`config.mk`:
```
export PLATFORM = asap7
export DESIGN_NAME = synch_down_counter
export DESIGN_NICKNAME = d
export VERILOG_FILES = /design/src/rtl/synch_down_counter_pkg.sv /design/src/rtl/synch_down_counter.sv
export SDC_FILE = /design/constraint.sdc
export NUM_CORES = 1
export LEC_CHECK = 0
export BUFFER_PORTS_ARGS = -buffer_cell BUFx2_ASAP7_75t_R
export CAP_MARGIN = 20
export CORE_MARGIN = 1.2
export CORE_UTILIZATION = 45
export CORNER = WC
export DETAILED_ROUTE_END_ITERATION = 16
export PLACE_DENSITY = 0.81
export SYNTH_ARGS = -nofsm -noshare
export SYNTH_HDL_FRONTEND = slang
export SYNTH_SLANG_ARGS = --single-unit
```
`constraint.sdc`:
```
# times in ps, capacitances in fF
create_clock -name clk -period 660 [get_ports clk]
set_clock_uncertainty 5 [all_clocks]
set_input_delay 132 -clock clk [delete_from_list [all_inputs] [get_ports clk]]
set_output_delay 132 -clock clk [all_outputs]
set_load 2 [all_outputs]
```
`src/rtl/synch_down_counter_pkg.sv`:
```
// Shared state encoding for the loadable down-counter FSM.
package synch_down_counter_pkg;

  typedef enum logic {
    IDLE = 1'b0,
    RUN  = 1'b1
  } state_e;

endpackage

```
`src/rtl/synch_down_counter.sv`:
```
// Loadable down-counter with a one-cycle terminal-count pulse and optional
// auto-reload of the last loaded value. All outputs come straight from flops.
module synch_down_counter
  import synch_down_counter_pkg::*;
#(
  parameter int SIZE = 4
) (
  input  logic            clk,
  input  logic            rst,
  input  logic            load,
  input  logic [SIZE-1:0] load_val,
  input  logic            en,
  input  logic            auto_reload,
  output logic [SIZE-1:0] Q,
  output logic            tc,
  output logic            busy
);

  localparam logic [SIZE-1:0] ZERO = '0;
  localparam logic [SIZE-1:0] ONE  = SIZE'(1);

  state_e          state_q, state_d;
  logic [SIZE-1:0] q_q, q_d;
  logic [SIZE-1:0] rld_q, rld_d;
  logic            tc_q, tc_d;

  // NOTE: every signal gets a default before the branches so no path leaves
  // one unassigned; otherwise synthesis infers a latch to hold it.
  always_comb begin
    state_d = state_q;
    q_d     = q_q;
    rld_d   = rld_q;
    tc_d    = 1'b0;

    if (load) begin
      // Load wins over counting, which also swallows a tc due on this edge.
      q_d     = load_val;
      rld_d   = load_val;
      state_d = (load_val != ZERO) ? RUN : IDLE;
    end else if (state_q == RUN && en) begin
      if (q_q > ONE) begin
        q_d = q_q - ONE;
      end else if (q_q == ONE) begin
        q_d  = ZERO;
        tc_d = 1'b1;
      end else if (auto_reload) begin
        q_d = rld_q;
      end else begin
        state_d = IDLE;
      end
    end
  end

  // NOTE: reset is sampled on the clock edge here, so rst is simply the
  // highest-priority branch of the clocked block rather than in its sensitivity list.
  // NOTE: clocked state uses non-blocking assignments so every register sees
  // the pre-edge values of the others, independent of statement order.
  always_ff @(posedge clk) begin
    if (rst) begin
      state_q <= IDLE;
      q_q     <= ZERO;
      rld_q   <= ZERO;
      tc_q    <= 1'b0;
    end else begin
      state_q <= state_d;
      q_q     <= q_d;
      rld_q   <= rld_d;
      tc_q    <= tc_d;
    end
  end

  assign Q    = q_q;
  assign tc   = tc_q;
  assign busy = (state_q == RUN);

endmodule

```
### Yosys cells after proc, flatten, opt, wreduce, memory -nomap -nowiden

Cells that the tools add are included.

* equality and inequality tests: 4
* reductions and logical operators: 7
* $add $sub $neg: 1
* order comparisons: 1
* bitwise gates (word level): 1
* multiplexer cells: 12

Operators with widths (count)
* two-way mux 4 bit: 5
* nonzero test 4 bit: 2
* two-way mux 1 bit: 7
* inequality test 2 bit (second input constant): 3
* equality test 4 x 1 -> 1 bit (second input constant): 1
* > comparator 4 x 1 -> 1 bit (second input constant): 1
* AND reduction 4 bit: 1
* OR reduction 4 bit: 1
* subtractor 4 x 1 -> 4 bit (second input constant): 1
* AND reduction 2 bit: 1
* nonzero test 2 bit: 1
* logical AND 1 bit: 1
* NOT 1 bit: 1

* register bits: 10
* word-level logic and storage cells: 30
* output and inout bits: 6

### Longest topological paths before layout

Gate-level depths: netlist of the first run.

* depth in word-level cells: 5
* gate-level depth with buffers: 6
* depth with buffers taken out: 4

### Least setup slack after synthesis of the first run

Ideal clock, no wire load.

* kind: input to register
* start point: input load
* end point: register q_q[3] (netlist: Q[3])
* path buffers: 2
* cell stages on the path: 6
* arrival: 309.5 ps
* required time: 627.4 ps
* slack: 318.0 ps
* path through: BUFx6f INVx3 OR2x2 AND4x1 AO32x1 BUFx2

* longest elaborated chain between the ends: 2

Ends and longest elaborated chain
* start: declaration: RTL line synch_down_counter.sv:10 `input logic load,`
* nonzero test 4 bit (no source line) / nonzero test 2 bit (equally long branches)
* AND reduction 2 bit (no source line)
* end signal: assignment: RTL line synch_down_counter.sv:66 `q_q <= q_d;`
* end: declaration: RTL line synch_down_counter.sv:23 `logic [SIZE-1:0] q_q, q_d;`

Several ways; a longest one is shown, not always the timed one.
A chain may end at the register's enable or synchronous reset.

### Final worst setup path of the first run

* start point: register q_q[0] (netlist: Q[0])
* end point: output Q[0]

RTL lines
* end: declaration: RTL line synch_down_counter.sv:14 `output logic [SIZE-1:0] Q,`

No word-level cell between the ends.

==> impl_results.md, run 1 <==
* Netlist Area Pre-Place at 9.39 sq um
* Crit start category: flip-flop
* Die Y at 6.97 um
* Finished layout cell area at 10.8 sq um
* Simple-gate area share of the yosys netlist at 0.332
* Hold path cells at 2
* Period utilization at 0.583
* Crit end category: output port
* Post-route minimum period at 384 ps
* Max_slew headroom at 0.663
* Port bufs at 14
* Clk Latency, worst-skew pair at 59 ps
* Hold-fix buffers, CTS at 0
* CTS resizes at 0
* I/O pins at 15
* Worst Hold Launch: rst
* Fillers at 106
* Area Growth Syn to Fin at 15.4%
* Worst flop-to-flop path endpoint: Q[2]
* Routed Wire Length at 157 um
* Hold Path End: busy
* Post-DR vias/cell at 5.70
* Routed len/inst at 1.33 um
* Final setup vio count at 0
* Final HPWL DP at 127 um
* Placed insts at 114
* Longest Clk Path Bufs at 2
* Complex-gate fraction of the synthesized area at 0.199
* Fin nets at 96
* CTS tree: done
* # clock sinks at 10
* Vias after detailed routing at 673
* Row count at 16
* Gr ovfl total at 0
* Unrepaired setup endpoints after global routing: no
* Reg-to-reg critical path startpoint: Q[1]
* Syn_nets at 85
* Die Area at 48.5 sq um
* Internal reg-to-reg setup slack at 326 ps
* PwrDens at 3420 mW/mm^2
* Setup Buffers After CTS at 0
* Htree depth at 1
* Adder-cell share of the synthesized area at 0
* Final std cells w/o fill at 118
* DRC viols at 0
* Largest net degree at the start of global routing at 18
* Antenna Cells at 0
* Initial Utilization at 0.485
* Hold Path Class: primary input to flip-flop
* GP Congestion at 0.487
* Number of DRC markers in iteration 0 at 24
* Worst EP required at 523 ps
* Detailed Routing Iterations Pass 1 at 4
* Outcome: complete, no violations
* Worst Setup SP: Q[0]
* Slew @ Worst Pin at 108 ps
* Final Hold Vio Count at 0
* Peak Freq at 2600 MHz
* Setup TNS at 0 ps
* Total CTS buffers at 3
* Xor and xnor fraction of the mapped netlist area at 0
* Sequential share of the synthesized area at 0.311
* Worst Reg-to-Reg Cells at 4
* Placed cell areas at 10.5 sq um
* Fraction of layout instances using a drive strength above 1 at 0.430
* Yosys reg bits at 10
* Kind of critical path: flip-flop to output port
* Clock Tree Root: BUFx2
* Leakage at 112 nW
* Antenna-violating nets left at 0
* Max Fanout on Critical Path at 8
* Die width at 6.97 um
* Syn_area_per_cell at 0.124 sq um
* Clock transition at the registers of the reported paths at 31 ps
* Largest family of logic cells by synthesized area: simple AND/OR/NAND/NOR gates
* Core Region at 19.4 sq um
* Max-slew violation count at 0
* Distinct cells, synth at 28
* First-pass GRT wire length at 275 um
* Commonest non-fill, non-tap cell in the layout: BUFx2
* Worst endpoint data arrival time at 247 ps
* Worst vdd ir at 1.06 mV
* Synth warnings at 1
* Mapped Cells at 76
* MaxCap Viol Count at 0
* Overall power at 0.0371 mW
* Total Routing Usage GR at 0.0441
* Vias in the first global route at 695
* Commonest non-fill, non-tap cells in the layout: BUFx2 (17), DFFHQNx1 (10), INVx1 (9)
## cells in the mapped netlist
library cell  count  area [sq um]
AND4x2            2         0.233
OA21x2            4         0.408
OR4x1             2         0.204
NOR2x1            2         0.175
INVx3             1        0.0729
OA211x2           3         0.350
OR3x1             4         0.350
NAND2x1           5         0.437
INVx1             9         0.394
BUFx4f            1         0.117
NAND3x2           1         0.292
AO21x2            1         0.102
AO21x1            3         0.262
AND2x2            1        0.0875
BUFx6f            3         0.437
AOI21x1           2         0.233
DFFHQNx1         10          2.92
AOI211x1          1         0.175
AO32x1            1         0.117
AND5x1            3         0.350
BUFx2             4         0.292
OR2x2             2         0.175
INVx2             3         0.175
AND4x1            2         0.204
NAND3x1           2         0.321
OA31x2            1         0.219
AND3x1            2         0.175
OR5x1             1         0.117
## cells by family after synthesis
group                  after synthesis
AO/OA/AOI/OAI                       16
buffers and inverters               21
flip-flops                          10
AND/OR/NAND/NOR                     29
## through the flow
stage | utilization | hold WS, ps | setup WS [ps]
after floorplan | - | 92.5 | 318
after global placement | 0.542 | 96.5 | 277
after detailed placement | 0.542 | 95.5 | 272
after CTS | 0.559 | 96.2 | 276
after global routing | 0.559 | 94.8 | 263
final | 0.559 | 95.7 | 276
## worst max-delay path: stages (launching register included)
cell and delay [ps]:
DFFHQNx1 118, INVx1 31, BUFx2 40
## layout make-up
| type | instances | area (sq um) | share of cell area |
|---|---|---|---|
| repair buffers | 14 | 1.02 | 0.0942 |
| flip-flops and latches | 10 | 2.92 | 0.269 |
| clock buffers | 4 | 0.335 | 0.0310 |
| well taps | 32 | 0.933 | 0.0861 |
| inverters | 13 | 0.642 | 0.0592 |
| multi-input cells | 45 | 4.99 | 0.460 |
## how the worst max path moves through the flow
stage / slack [ps] / cells after the start / endpoint
6_report: 276 / 2 / Q[0]
4_1_cts: 276 / 2 / Q[1]
5_1_grt: 263 / 2 / Q[0]
2_1_floorplan: 318 / 6 / Q[3]
3_5_place_dp: 272 / 5 / Q[3]
3_3_place_gp: 277 / 5 / Q[3]
## state kept, by name, indices dropped and copies added, names as in the netlist
signal	count
Q	4
busy	1
rld_q	4
tc	1
## layer usage
metal	global-route usage	up-vias	routed length, um
M7	0	-	0
M4	0.0187	11	10
M3	0.0759	33	71
M6	0	0	0
M2	0.0917	348	64
M1	-	281	-
M5	0.0322	0	10
## power breakdown
part	internal [mW]	switching (mW)
combinational	0.00485	0.00479
clock	0.00576	0.00492
sequential	0.0153	0.00136
total	0.0259	0.0111
Power figures use the tool's default switching activity.
==> run 2, diff against run 1 <==
- PLACE_DENSITY: 0.81 -> 0.83
- clock period: 660 -> 308 ps (I/O delays scaled with it)
==> impl_results.md, run 2 (synthesis results as in run 1) <==
* Worst vdd ir at 2.14 mV (+100%)
* MaxCap Viol Count at 0 (unchanged)
* First-pass GRT wire length at 290 um (+5.5%)
* Post-DR vias/cell at 5.50 (-3.6%)
* Leakage at 138 nW (+24%)
* Sequential share of power at 0.434 (-0.016)
* Commonest non-fill, non-tap cell in the layout: BUFx2
* Failing checks: negative setup slack
* Clock share of power at 0.215 (-0.073)
* Antenna Cells at 0 (unchanged)
* Final HPWL DP at 140 um (+10%)
* Core Region at 19.4 sq um (unchanged)
* Clk Latency, worst-skew pair at 57 ps (-2 ps)
* Port bufs at 14 (unchanged)
* Worst Setup SP: Q[1]
* Worst EP required at 241 ps (-282 ps)
* Pint at 0.0563 mW (+120%)
* Worst endpoint data arrival time at 244 ps (-3 ps)
* Max-slew violation count at 0 (unchanged)
* GP Congestion at 0.494 (+1.5%)
* Vias in the first global route at 722 (+3.9%)
* Initial Utilization at 0.485 (unchanged)
* Die Y at 6.97 um (unchanged)
* Number of DRC markers in iteration 0 at 5 (-79%)
* Placed cell areas at 11.3 sq um (+7.9%)
* Longest Clk Path Bufs at 2 (unchanged)
* Htree depth at 1 (unchanged)
* Final Hold Vio Count at 0 (unchanged)
* Commonest non-fill, non-tap cells in the layout: BUFx2 (23), DFFHQNx1 (10), INVx1 (7), BUFx3 (7), INVx2 (5)
* Slew @ Worst Pin at 81.4 ps (-26.4 ps)
* Final WS setup at -3.03 ps (-279 ps)
* Row count at 16 (unchanged)
* Max_slew headroom at 0.746 (+0.0825)
* Hold Path Class: primary input to flip-flop
* Total Routing Usage GR at 0.0465 (+0.00236)
* Max Fanout on Critical Path at 6 (-2)
* Gate power share at 0.351 (+0.089)
* Largest net degree at the start of global routing at 12 (-6)
* Routed Wire Length at 177 um (+13%)
* Finished layout cell area at 12.1 sq um (+12%)
* Post-route minimum period at 311 ps
* Placement Setup Slack at -4.55 ps (-276 ps)
* Unrepaired setup endpoints after global routing: yes
* Routed len/inst at 1.34 um (+0.78%)
* Antenna-violating nets left at 0 (unchanged)
* Kind of critical path: flip-flop to output port
* Detailed Routing Iterations Pass 1 at 2 (-2)
* Fraction of layout instances using a drive strength above 1 at 0.540 (+0.110)
* Die Area at 48.5 sq um (unchanged)
* Worst Hold Launch: rst
* Crit start category: flip-flop
* CTS tree: done
* Net Sw Frac at 0.303 (+0.00430)
* Fillers at 124 (+17%)
* Vias after detailed routing at 726 (+7.9%)
* # clock sinks at 10 (unchanged)
* Gr ovfl total at 0 (unchanged)
* DRC viols at 0 (unchanged)
* Placed insts at 124 (+8.8%)
* Die width at 6.97 um (unchanged)
* Total CTS buffers at 3 (unchanged)
* I/O pins at 15 (unchanged)
* Period utilization at 1.01
* Final std cells w/o fill at 132 (+12%)
* Outcome: finished with violations
* Fin nets at 111 (+16%)
* Clock transition at the registers of the reported paths at 29 ps (-3 ps)
* PwrDens at 6660 mW/mm^2 (+94%)
* Reg-to-reg critical path startpoint: Q[1]
* Switching pwr at 0.0245 mW (+120%)
* Clock Tree Root: BUFx2
* Area Growth Syn to Fin at 29.3%
* Peak Freq at 3220 MHz
* Crit end category: output port
* Final setup vio count at 4 (+4)
* Setup TNS at -8.38 ps (-8.38 ps)
[run 2: changes by cell type in the layout (fill, tap and decap cells not counted), sizes merged]
| cell | delta |
|---|---|
| BUF | +14 |
[run 2: repair_timing]
| action | in CTS | in global routing |
|---|---|---|
| pin swaps | 2 | 6 |
| resized for setup | 6 | 3 |
| setup endpoints to repair | 5 | 9 |
| setup buffers | 2 | 3 |
| hold buffers | 0 | 0 |
[run 2: power by group through the flow]
stage / clock network (mW) / logic [mW] / registers [mW]
final: 0.0174 / 0.0284 / 0.0351
after global routing: 0.0192 / 0.0298 / 0.0353
after CTS: 0.0178 / 0.0273 / 0.0351
after detailed placement: 0 / 0.0253 / 0.0361
after global placement: 0 / 0.0251 / 0.0360
after floorplan: 0 / 0.0201 / 0.0357
[run 2: area by class of cell]
type,instances,area (sq um),share of cell area
multi-input cells,45,5.04,0.415
flip-flops and latches,10,2.92,0.240
repair buffers,29,2.36,0.194
well taps,32,0.933,0.0768
inverters,13,0.671,0.0552
clock buffers,3,0.219,0.0180
[run 2: through the flow]
step                utilization  hold WS (ps)  power [mW]
global placement          0.585          97.1      0.0611
finish                    0.627          51.8      0.0809
detailed placement        0.585          97.0      0.0613
CTS                       0.613          50.8      0.0802
global route              0.627          49.8      0.0843
floorplan                     -          77.6      0.0558
[run 2: path summary, 6_finish.rpt]
| path | to | slack (ps) | cells past startpoint |
|---|---|---|---|
| worst max-delay path | Q[1] | -3 | 3 |
| worst min-delay path | Q[0] | 52 | 3 |
| worst max register to register | busy | -2 | 5 |
| worst min register to register | rld_q[1] | 98 | 2 |
[run 2: routing by layer]
| metal | wire length (um) | share of wire | up-vias | GRT usage |
|---|---|---|---|---|
| M1 | - | - | 310 | - |
| M2 | 75 | 0.42 | 375 | 0.0947 |
| M3 | 82 | 0.46 | 30 | 0.0875 |
| M4 | 10 | 0.056 | 11 | 0.0178 |
| M5 | 8 | 0.045 | 0 | 0.0279 |
| M6 | 0 | 0 | 0 | 0 |
| M7 | 0 | 0 | - | 0 |
[run 2: critical path: stages, from the launching register on]
cell and delay, ps:
DFFHQNx1 107, BUFx3 46, INVx2 12, BUFx6f 23
==> run 3, diff against run 2 <==
==> constraint.sdc (replaced) <==
# times in ps, capacitances in fF
create_clock -name clk -period 308 [get_ports clk]
set_clock_uncertainty 5 [all_clocks]
set_input_delay 77 -clock clk [delete_from_list [all_inputs] [get_ports clk]]
set_output_delay 77 -clock clk [all_outputs]
set_load 2 [all_outputs]
==> impl_results.md, run 3 (synthesis results as in run 1) <==
* Outcome: finished with violations
* Failing checks: negative setup slack
* CTS tree: done
* Finished layout cell area at 12.5 sq um (+3.2%)
* Routed M2 length at 77 um (+2.7%)
* DR top layer: M5
* M4 Wirelength at 9 um (-10%)
* Final HPWL DP at 148 um (+5.3%)
* # clock sinks at 10 (unchanged)
* Max-slew violation count at 0 (unchanged)
* CP max stage delay at 87 ps (-19 ps)
* Setup TNS at -18.9 ps (-10.5 ps)
* Post-DR vias/cell at 5.64 (+2.6%)
* Worst endpoint data arrival time at 364 ps (+120 ps)
* Slew @ Worst Pin at 69.4 ps (-11.9 ps)
* Worst Reg-to-Reg Cells at 6 (+1)
* I/O pins at 15 (unchanged)
* PwrDens at 6630 mW/mm^2 (-0.48%)
* Crit path max-delay cell type: DFFHQNx1
* Largest net degree at the start of global routing at 10 (-2)
* Fin nets at 117 (+5.4%)
* Final WS setup at -6.88 ps (-3.84 ps)
* Vias in the first global route at 801 (+11%)
* Worst EP required at 357 ps (+116 ps)
* Detailed Routing Iterations Pass 1 at 3 (+1)
* Routed len/inst at 1.38 um (+3.2%)
* Worst-path cell chain: BUFx3 -> AND4x2 -> BUFx3 -> AND3x1 -> OR3x1 -> AOI21x1
* Clock transition at the registers of the reported paths at 30 ps (about the same)
* Die Area at 48.5 sq um (unchanged)
* DRC viols at 0 (unchanged)
* Die width at 6.97 um (unchanged)
* Kind of critical path: flip-flop to flip-flop
* Worst Hold Launch: rst
* Fraction of layout instances using a drive strength above 1 at 0.538 (-0.00226)
* Final Hold Vio Count at 0 (unchanged)
* First-pass GRT wire length at 330 um (+14%)
* Commonest non-fill, non-tap cells in the layout: BUFx2 (27), DFFHQNx1 (10), INVx1 (9), BUFx3 (9), NAND2x1 (5)
* Hold Path End: busy
* Htree depth at 1 (unchanged)
* Clock Tree Root: BUFx2
* Worst flop-to-flop path endpoint: busy
* CP delay by family, top: simple AND/OR/NAND/NOR gates
* Clk Latency, worst-skew pair at 58 ps (about the same)
* Hold Path Class: primary input to flip-flop
* DR WL M3 at 97 um (+18%)
* Routed Wire Length at 191 um (+7.9%)
* Area Growth Syn to Fin at 33.5%
* Reg-to-reg critical path startpoint: Q[1]
* Core Region at 19.4 sq um (unchanged)
* Placed cell areas at 11.4 sq um (+0.64%)
* Vias after detailed routing at 779 (+7.3%)
* Crit start category: flip-flop
* Final setup vio count at 6 (+2)
* Crit end category: flip-flop
* Die Y at 6.97 um (unchanged)
* Unrepaired setup endpoints after global routing: yes
* Row count at 16 (unchanged)
* Period utilization at 1.02 (+0.0125)
* Internal reg-to-reg setup slack at -7 ps (-4 ps)
* Crit-path most repeated cell: BUFx3
* Worst vdd ir at 2.56 mV (+19%)
* Gr ovfl total at 0 (unchanged)
* Port bufs at 14 (unchanged)
* Leakage at 144 nW (+4.3%)
* Max_slew headroom at 0.783 (+0.0373)
* WP buf/inv at 2 (-1)
* Overall power at 0.0831 mW (+2.7%)
* Final std cells w/o fill at 138 (+4.5%)
* Hold path cells at 3 (unchanged)
* Antenna-violating nets left at 0 (unchanged)
* Fillers at 114 (-8.1%)
* Initial Utilization at 0.485 (unchanged)
* Peak Freq at 3180 MHz (-1.2%)
* MaxCap Viol Count at 0 (unchanged)
* GP Congestion at 0.511 (+3.3%)
* Longest Clk Path Bufs at 2 (unchanged)
* Antenna Cells at 0 (unchanged)
* Post-route minimum period at 315 ps (+3.84 ps)
* Number of DRC markers in iteration 0 at 27 (+22)
* Placed insts at 126 (+1.6%)
* Total CTS buffers at 3 (unchanged)
* Total Routing Usage GR at 0.0524 (+0.00590)
* Commonest non-fill, non-tap cell in the layout: BUFx2
* Max Fanout on Critical Path at 3 (-3)
run 3: power by group:
| group | internal [mW] | leakage [nW] | switching [mW] |
|---|---|---|---|
| Clock | 0.00779 | 2.83 | 0.00994 |
| Combinational | 0.0170 | 113 | 0.0139 |
| Sequential | 0.0328 | 27.8 | 0.00151 |
| Total | 0.0576 | 144 | 0.0254 |
run 3: worst reg2reg max path, stage delays in order (launching register included):
cell and delay (ps):
DFFHQNx1 87, BUFx3 36, AND4x2 68, BUFx3 36, AND3x1 38, OR3x1 28, AOI21x1 14
run 3: worst max-delay path by stage:
stage,start,to,depth (start not counted)
after floorplan,Q[0],Q[2],5
after global placement,load,Q[1],5
after detailed placement,Q[1],Q[3],4
after CTS,Q[1],Q[2],5
after global routing,Q[1],busy,6
final,Q[1],busy,6
run 3: final cells by class:
cell class	instances	area, sq um	share of cell area
clock buffers	3	0.219	0.0174
repair buffers	35	2.83	0.226
well taps	32	0.933	0.0744
inverters	13	0.656	0.0523
multi-input cells	45	4.99	0.398
flip-flops and latches	10	2.92	0.233
run 3: metrics by stage:
stage                     utilization  setup WS (ps)  hold WS [ps]
final                           0.648          -6.88          64.8
after detailed placement        0.589          -2.55          98.4
after global routing            0.648          -18.1          65.6
after floorplan                     -          -25.2          92.5
after global placement          0.589           1.13          97.2
after CTS                       0.630          -7.92          65.2
run 3: per-layer routing:
metal	up-vias	track usage
M7	-	0
M6	0	0
M5	0	0.0235
M4	9	0.0195
M3	29	0.111
M2	419	0.100
M1	322	-
run 3: repair_timing:
item                                    in CTS  in global routing
setup buffers                                6                  3
pin swaps                                    5                  5
gates resized for setup                      4                  6
endpoints found under the setup margin       4                 11
hold buffers                                 0                  0
gates cloned                                 0                  0
hold endpoints to repair                     0                  0
